File: src/rtl/innings_sequencer.sv
// Cricket match controller: sequences each delivery, tallies runs one pulse at a time, tracks overs/innings and the winner.
// Optional build macro STRIKE_EARLY_MISS_EN: a strike in FLIGHT turns the delivery into a dot ball.
module innings_sequencer #(
    parameter int BALLS_PER_OVER = 6,
    parameter int MAX_OVERS      = 5,
    parameter int STRIKE_WINDOW  = 50,
    parameter int TALLY_GAP      = 4
) (
    input  logic       clock,
    input  logic       reset,
    input  logic       start,
    input  logic       strike,
    input  logic       ball_arrived,
    input  logic [2:0] zone,
    output logic       launch,
    output logic       run_pulse,
    output logic       innings,
    output logic [3:0] ball,
    output logic [3:0] over,
    output logic [8:0] score_a,
    output logic [8:0] score_b,
    output logic [1:0] winner,
    output logic       game_over,
    output logic [2:0] state
);
    localparam int TW = (STRIKE_WINDOW > 1) ? $clog2(STRIKE_WINDOW) : 1;
    localparam int GW = (TALLY_GAP > 1) ? $clog2(TALLY_GAP) : 1;

    typedef enum logic [2:0] {
        S_IDLE   = 3'd0,
        S_BOWL   = 3'd1,
        S_FLIGHT = 3'd2,
        S_WINDOW = 3'd3,
        S_TALLY  = 3'd4,
        S_NEXT   = 3'd5,
        S_BREAK  = 3'd6,
        S_DONE   = 3'd7
    } state_t;

    state_t          state_q, state_d;
    logic            strike_q;
    logic [TW-1:0]   timer_q, timer_d;
    logic [GW-1:0]   gap_q, gap_d;
    logic [2:0]      pending_q, pending_d;
    logic            out_q, out_d;
    logic [3:0]      ball_q, ball_d;
    logic [3:0]      over_q, over_d;
    logic            innings_q, innings_d;
    logic [8:0]      score_a_q, score_a_d;
    logic [8:0]      score_b_q, score_b_d;
    logic [1:0]      winner_q, winner_d;
    logic            strike_edge;
    logic            end_innings;
    logic [8:0]      bat_score;
    logic [8:0]      bat_inc;
    logic [3:0]      ball_inc;
    logic [3:0]      over_inc;
`ifdef STRIKE_EARLY_MISS_EN
    logic            early_q, early_d;
`endif

    // Zone codes 3 and 5 are unused by the detector and score nothing.
    function automatic logic [2:0] zone_runs(input logic [2:0] z);
        case (z)
            3'd1:    zone_runs = 3'd1;
            3'd2:    zone_runs = 3'd2;
            3'd4:    zone_runs = 3'd4;
            3'd6:    zone_runs = 3'd6;
            default: zone_runs = 3'd0;
        endcase
    endfunction

    always_comb begin
        strike_edge = strike & ~strike_q;
        bat_score   = innings_q ? score_b_q : score_a_q;
        bat_inc     = (bat_score == 9'h1FF) ? bat_score : bat_score + 9'd1;
        ball_inc    = ball_q + 4'd1;
        over_inc    = over_q + 4'd1;

        state_d     = state_q;
        timer_d     = timer_q;
        gap_d       = gap_q;
        pending_d   = pending_q;
        out_d       = out_q;
        ball_d      = ball_q;
        over_d      = over_q;
        innings_d   = innings_q;
        score_a_d   = score_a_q;
        score_b_d   = score_b_q;
        winner_d    = winner_q;
        run_pulse   = 1'b0;
        end_innings = 1'b0;
`ifdef STRIKE_EARLY_MISS_EN
        early_d     = early_q;
`endif

        case (state_q)
            S_IDLE: begin
                if (start) state_d = S_BOWL;
            end
            S_BOWL: begin
                state_d = S_FLIGHT;
            end
            S_FLIGHT: begin
`ifdef STRIKE_EARLY_MISS_EN
                if (strike_edge) early_d = 1'b1;
                if (ball_arrived) begin
                    early_d = 1'b0;
                    if (early_q) begin
                        state_d = S_NEXT;
                    end else begin
                        timer_d = TW'(STRIKE_WINDOW - 1);
                        state_d = S_WINDOW;
                    end
                end
`else
                if (ball_arrived) begin
                    timer_d = TW'(STRIKE_WINDOW - 1);
                    state_d = S_WINDOW;
                end
`endif
            end
            S_WINDOW: begin
                // Edge wins over timeout so a strike on the last window cycle still counts.
                if (strike_edge) begin
                    pending_d = zone_runs(zone);
                    out_d     = (zone == 3'd7);
                    gap_d     = '0;
                    state_d   = S_TALLY;
                end else if (timer_q == '0) begin
                    state_d = S_NEXT;
                end else begin
                    timer_d = timer_q - TW'(1);
                end
            end
            S_TALLY: begin
                if (out_q) begin
                    end_innings = 1'b1;
                end else if (pending_q == 3'd0) begin
                    state_d = S_NEXT;
                end else if (gap_q == '0) begin
                    run_pulse = 1'b1;
                    pending_d = pending_q - 3'd1;
                    gap_d     = GW'(TALLY_GAP - 1);
                    if (innings_q) score_b_d = bat_inc;
                    else           score_a_d = bat_inc;
                    // Chase won: leftover runs are dropped.
                    if (innings_q && (bat_inc > score_a_q)) state_d = S_DONE;
                    else if (pending_q == 3'd1)             state_d = S_NEXT;
                end else begin
                    gap_d = gap_q - GW'(1);
                end
            end
            S_NEXT: begin
                if (ball_inc == 4'(BALLS_PER_OVER)) begin
                    ball_d = 4'd0;
                    over_d = over_inc;
                    if (over_inc == 4'(MAX_OVERS)) end_innings = 1'b1;
                    else                           state_d     = S_BOWL;
                end else begin
                    ball_d  = ball_inc;
                    state_d = S_BOWL;
                end
            end
            S_BREAK: begin
                if (start) state_d = S_BOWL;
            end
            S_DONE: begin
                state_d = S_DONE;
            end
            default: state_d = S_IDLE;
        endcase

        if (end_innings) begin
            if (!innings_q) begin
                ball_d    = 4'd0;
                over_d    = 4'd0;
                innings_d = 1'b1;
                state_d   = S_BREAK;
            end else begin
                state_d = S_DONE;
            end
        end

        // Winner is frozen on DONE entry using the final totals, including a last chase run.
        if ((state_d == S_DONE) && (state_q != S_DONE)) begin
            if (score_a_d > score_b_d)      winner_d = 2'b01;
            else if (score_b_d > score_a_d) winner_d = 2'b10;
            else                            winner_d = 2'b11;
        end
    end

    always_ff @(posedge clock) begin
        if (reset) begin
            state_q   <= S_IDLE;
            strike_q  <= 1'b0;
            timer_q   <= '0;
            gap_q     <= '0;
            pending_q <= 3'd0;
            out_q     <= 1'b0;
            ball_q    <= 4'd0;
            over_q    <= 4'd0;
            innings_q <= 1'b0;
            score_a_q <= 9'd0;
            score_b_q <= 9'd0;
            winner_q  <= 2'b00;
`ifdef STRIKE_EARLY_MISS_EN
            early_q   <= 1'b0;
`endif
        end else begin
            state_q   <= state_d;
            strike_q  <= strike;
            timer_q   <= timer_d;
            gap_q     <= gap_d;
            pending_q <= pending_d;
            out_q     <= out_d;
            ball_q    <= ball_d;
            over_q    <= over_d;
            innings_q <= innings_d;
            score_a_q <= score_a_d;
            score_b_q <= score_b_d;
            winner_q  <= winner_d;
`ifdef STRIKE_EARLY_MISS_EN
            early_q   <= early_d;
`endif
        end
    end

    assign launch    = (state_q == S_BOWL);
    assign innings   = innings_q;
    assign ball      = ball_q;
    assign over      = over_q;
    assign score_a   = score_a_q;
    assign score_b   = score_b_q;
    assign winner    = winner_q;
    assign game_over = (state_q == S_DONE);
    assign state     = state_q;

endmodule
File: config.mk
export PLATFORM = ihp-sg13g2
export DESIGN_NAME = innings_sequencer
export DESIGN_NICKNAME = d
export VERILOG_FILES = /design/src/rtl/innings_sequencer.sv
export SDC_FILE = /design/constraint.sdc
export NUM_CORES = 1
export LEC_CHECK = 0
export BUFFER_PORTS_ARGS = -buffer_cell sg13g2_buf_2
export CAP_MARGIN = 20
export CORE_ASPECT_RATIO = 1.1
export CORE_UTILIZATION = 62
export DETAILED_ROUTE_END_ITERATION = 10
export PLACE_DENSITY = 0.92
export SETUP_SLACK_MARGIN = 0.4
export SKIP_CTS_REPAIR_TIMING = 1
export SYNTH_ARGS = -nofsm -noshare
export SYNTH_HDL_FRONTEND = slang
export SYNTH_SLANG_ARGS = --single-unit
export TNS_END_PERCENT = 5
File: constraint.sdc
create_clock -name clock -period 2.8 [get_ports clock]
set_clock_uncertainty 0.2 [all_clocks]
set_input_delay 0 -clock clock [delete_from_list [all_inputs] [get_ports clock]]
set_output_delay 0 -clock clock [all_outputs]
set_load 0.03 [all_outputs]
==> impl_metrics.toml <==
[outcome]
outcome = "complete, but fails checks"
failed_checks = "hold timing"

[power_and_ir_drop]
seqPwrFrac = 0.686
power.combinational.fraction = 0.104
max-vdd-ir-drop_v = 0.00187
p_leak_nw = 253
cell_internal_pwr_mw = 1.06
p_sw_frac = 0.187
power_frac_clock = 0.210
power_switching_mw = 0.245
power_density_nw_per_um2 = 152

[floorplan]
dieArea_um2 = 21100
nWellTaps = 0
die_width_um = 140
floorplan.die.height_um = 151
std_cell_rows = 30
coreArea_um2 = 11900
floorplan.io_pins = 43
initial_utilization = 0.636

[setup_path]
worst-endpoint-arrival_ps = 2310
crit_path_leading_delay_family = "simple AND/OR/NAND/NOR gates"
timing.critical_path.cells = "nand4_1, o21ai_1, nand3_1, buf_1, mux2_1, nor4_2, and2_1, a221oi_1, o21ai_1, a21o_2, mux2_1, and2_1"
end_kind = "flop"
r2r_setup_slack_ps = 420
timing.rr.end = "winner[0]"
cpMaxStageDelayCell = "sg13g2_dfrbpq_1"
cp.required_ps = 2730
critPathKind = "reg2reg"
number_of_cells_on_the_worst_reg_to_reg_path = 12
critical_path.max_stage_delay_ps = 260
worst_r2r_src = "score_b[6]"
cp_num_buf_inv = 1
start_kind = "flop"
crit_path_max_fanout = 7

[synth]
syn_area_um2 = 7540
postSynth.topFlopCell = "sg13g2_dfrbpq_1"
postSynthAreaPerCell_um2 = 12.9
synth.lib_cells_used.distinct = 40
synth_top_area_share = 0.292
yosys_warnings = 1
ys_ff_latch = 45
synthCells = 587
yosys.area.top_type = "sg13g2_dfrbpq_1"
synth.area.top_cells = "sg13g2_dfrbpq_1 (29%), sg13g2_a21oi_1 (6.5%), sg13g2_nor2_1 (6.2%)"
seq_area_frac_synth = 0.292

[drt]
route.detailed.wl_per_inst_um = 24.8
sum_of_routed_wire_segments_on_metal2_um = 8470
routed_via_density = 6.92
detail-route-antenna-nets = 0
dr_wl_metal3_um = 6730
remaining_drc_errors = 0
metal4RoutedLength_um = 2720
total_via_count_in_the_routed_design = 5015
drt-total-wl_um = 18000
drt-initial-drc-count = 654
firstDrtPassIters = 5

[placed_design]
pre_cts_slack_ps = 356
postPlaceCellArea_um2 = 8000
place_hpwl_um = 13000
buffer_ports.inserted = 42
place.gp.congestion = 0.540

[sta]
finalHoldViolCount = 1
final_period_minus_worst_setup_slack_ps = 2380
unrepaired_setup_endpoints_after_global_routing = "no"
hold_ws_ps = -15.5
max-slew-margin-rel = 0.873
fmax_mhz = 420
setup_viol_count_final = 0
fanout_violations = 0
tns_ps = 0
finalWorstSetupSlack_ps = 420
worst-slew-pin-transition_ps = 320
final_max_slew_viol_count = 0
period_share = 0.850

[final_layout]
syn_to_final_growth_pct = 13.9
layout_commonest_cell = "sg13g2_buf_1"
antenna_diode_instance_count = 0
layout.filler_cells = 539
layout-drive-gt1-share = 0.131
postLayoutCellArea_um2 = 8600
postLayoutCoreUtil = 0.724
final_cell_mix = "sg13g2_buf_1 (79), sg13g2_nor2_1 (64), sg13g2_a21oi_1 (53)"
nets = 732

[global_route]
gr_metal4_demand_resource = 0.0114
grt_pass1_vias = 4319
gr-usage-metal2 = 0.304
gr-total-overflow = 0
grt_first_pass_wirelength_um = 26600
grt_max_degree = 9
track_usage = 0.109
grt.busiest_layer = "Metal2"
antenna_found_initial = 0
globalRoutemetal3Util = 0.143

[clock_network]
h-tree-depth = 3
clock-root-buffer = "sg13g2_buf_4"
cts_max_path_bufs = 2
cts_inserted_buffers = 9
cts_num_sinks = 45
clk_transition_reported_paths_ps = 50
tritoncts = "done"
clock_latency_of_the_later_clocked_register_in_the_worst_skew_pair_ps = 240

[min_path]
terminating_pin_of_the_worst_hold_path = "state[2]"
worstHoldStart = "start"
hold-path-cell-count = 6
hold_path_class = "in2reg"

[flow_run]
max_cap_check_violation_count = 0
[cell families (layout without fill, tap and decap cells)]
| group | after synthesis | in the layout | synth area share |
|---|---|---|---|
| mux | 8 | 8 | 0.0192 |
| flops | 45 | 45 | 0.292 |
| other cells | 1 | 45 | 0.000962 |
| xor+xnor | 18 | 18 | 0.0346 |
| buf+inv | 78 | 172 | 0.102 |
| compound gates | 146 | 146 | 0.201 |
| simple gates | 291 | 291 | 0.350 |
[cells in the mapped netlist (3+ instances only)]
master and count:
sg13g2_nand3b_1 5, sg13g2_and4_1 8, sg13g2_xnor2_1 8, sg13g2_nand2b_1 16, sg13g2_or2_1 8, sg13g2_nand4_1 18
sg13g2_nand2_1 52, sg13g2_nor2_1 64, sg13g2_nor3_1 31, sg13g2_buf_4 7, sg13g2_a221oi_1 17, sg13g2_nor2b_1 12
sg13g2_mux2_1 8, sg13g2_buf_2 10, sg13g2_buf_1 31, sg13g2_and3_2 3, sg13g2_nor2b_2 4, sg13g2_nor4_2 3
sg13g2_o21ai_1 47, sg13g2_and3_1 4, sg13g2_a21oi_2 4, sg13g2_nand3_1 25, sg13g2_a21oi_1 54, sg13g2_and2_1 22
sg13g2_inv_1 18, sg13g2_nor4_1 11, sg13g2_a21o_1 16, sg13g2_dfrbpq_1 45, sg13g2_xor2_1 10, sg13g2_a22oi_1 7
sg13g2_buf_8 10
[power groups by stage]
stage          combinational (mW)  sequential (mW)  clock, mW
3_5_place_dp                0.127            0.909          0
4_1_cts                     0.128            0.897      0.279
2_1_floorplan              0.0925            0.914          0
6_report                    0.137            0.897      0.275
3_3_place_gp                0.124            0.908          0
5_1_grt                     0.150            0.897      0.310
[through the flow]
| stage | instances | power, mW |
|---|---|---|
| 2_1_floorplan | 631 | 1.01 |
| 3_3_place_gp | 671 | 1.03 |
| 3_5_place_dp | 671 | 1.04 |
| 4_1_cts | 683 | 1.30 |
| 5_1_grt | 725 | 1.36 |
| 6_report | 725 | 1.31 |
[per-layer routing]
layer,vias to the layer above,share of wire
Metal4,18,0.15
Metal1,2313,-
Metal5,-,0.0038
Metal2,2220,0.47
Metal3,464,0.37
[registers in the layout, indices dropped and copies added, names as in the netlist]
| signal | count |
|---|---|
| winner | 2 |
| pending_q | 3 |
| innings | 1 |
| score_a | 9 |
| gap_q | 2 |
| out_q | 1 |
| over | 4 |
| score_b | 9 |
| strike_q | 1 |
| state | 3 |
| ball | 4 |
| timer_q | 6 |
[cell type report]
cell class              count  area, um^2  share of cell area
clock buffers               9         131              0.0152
clock inverters             3        16.3             0.00190
inverters                  20         116              0.0135
multi-input cells         463        4590               0.534
flip-flops and latches     45        2210               0.257
tie cells                  45         327              0.0380
repair buffers            140        1200               0.140
[worst reg2reg max path, stage by stage (launching register included)]
cell and delay [ps]:
sg13g2_dfrbpq_1 260, sg13g2_nand4_1 230, sg13g2_o21ai_1 140, sg13g2_nand3_1 200
sg13g2_buf_1 120, sg13g2_mux2_1 140, sg13g2_nor4_2 180, sg13g2_and2_1 140
sg13g2_a221oi_1 80, sg13g2_o21ai_1 180, sg13g2_a21o_2 170, sg13g2_mux2_1 160
sg13g2_and2_1 80
[how the worst max path moves through the flow]
stage,slack [ps],start,cells past startpoint,to
floorplan,650,score_a[1],15,winner[0]
global placement,400,innings,13,winner[0]
detailed placement,360,innings,13,winner[0]
CTS,290,innings,13,winner[1]
global route,320,innings,13,winner[1]
finish,420,score_b[6],12,winner[0]
Note: power is estimated with default switching activity, not from simulation.
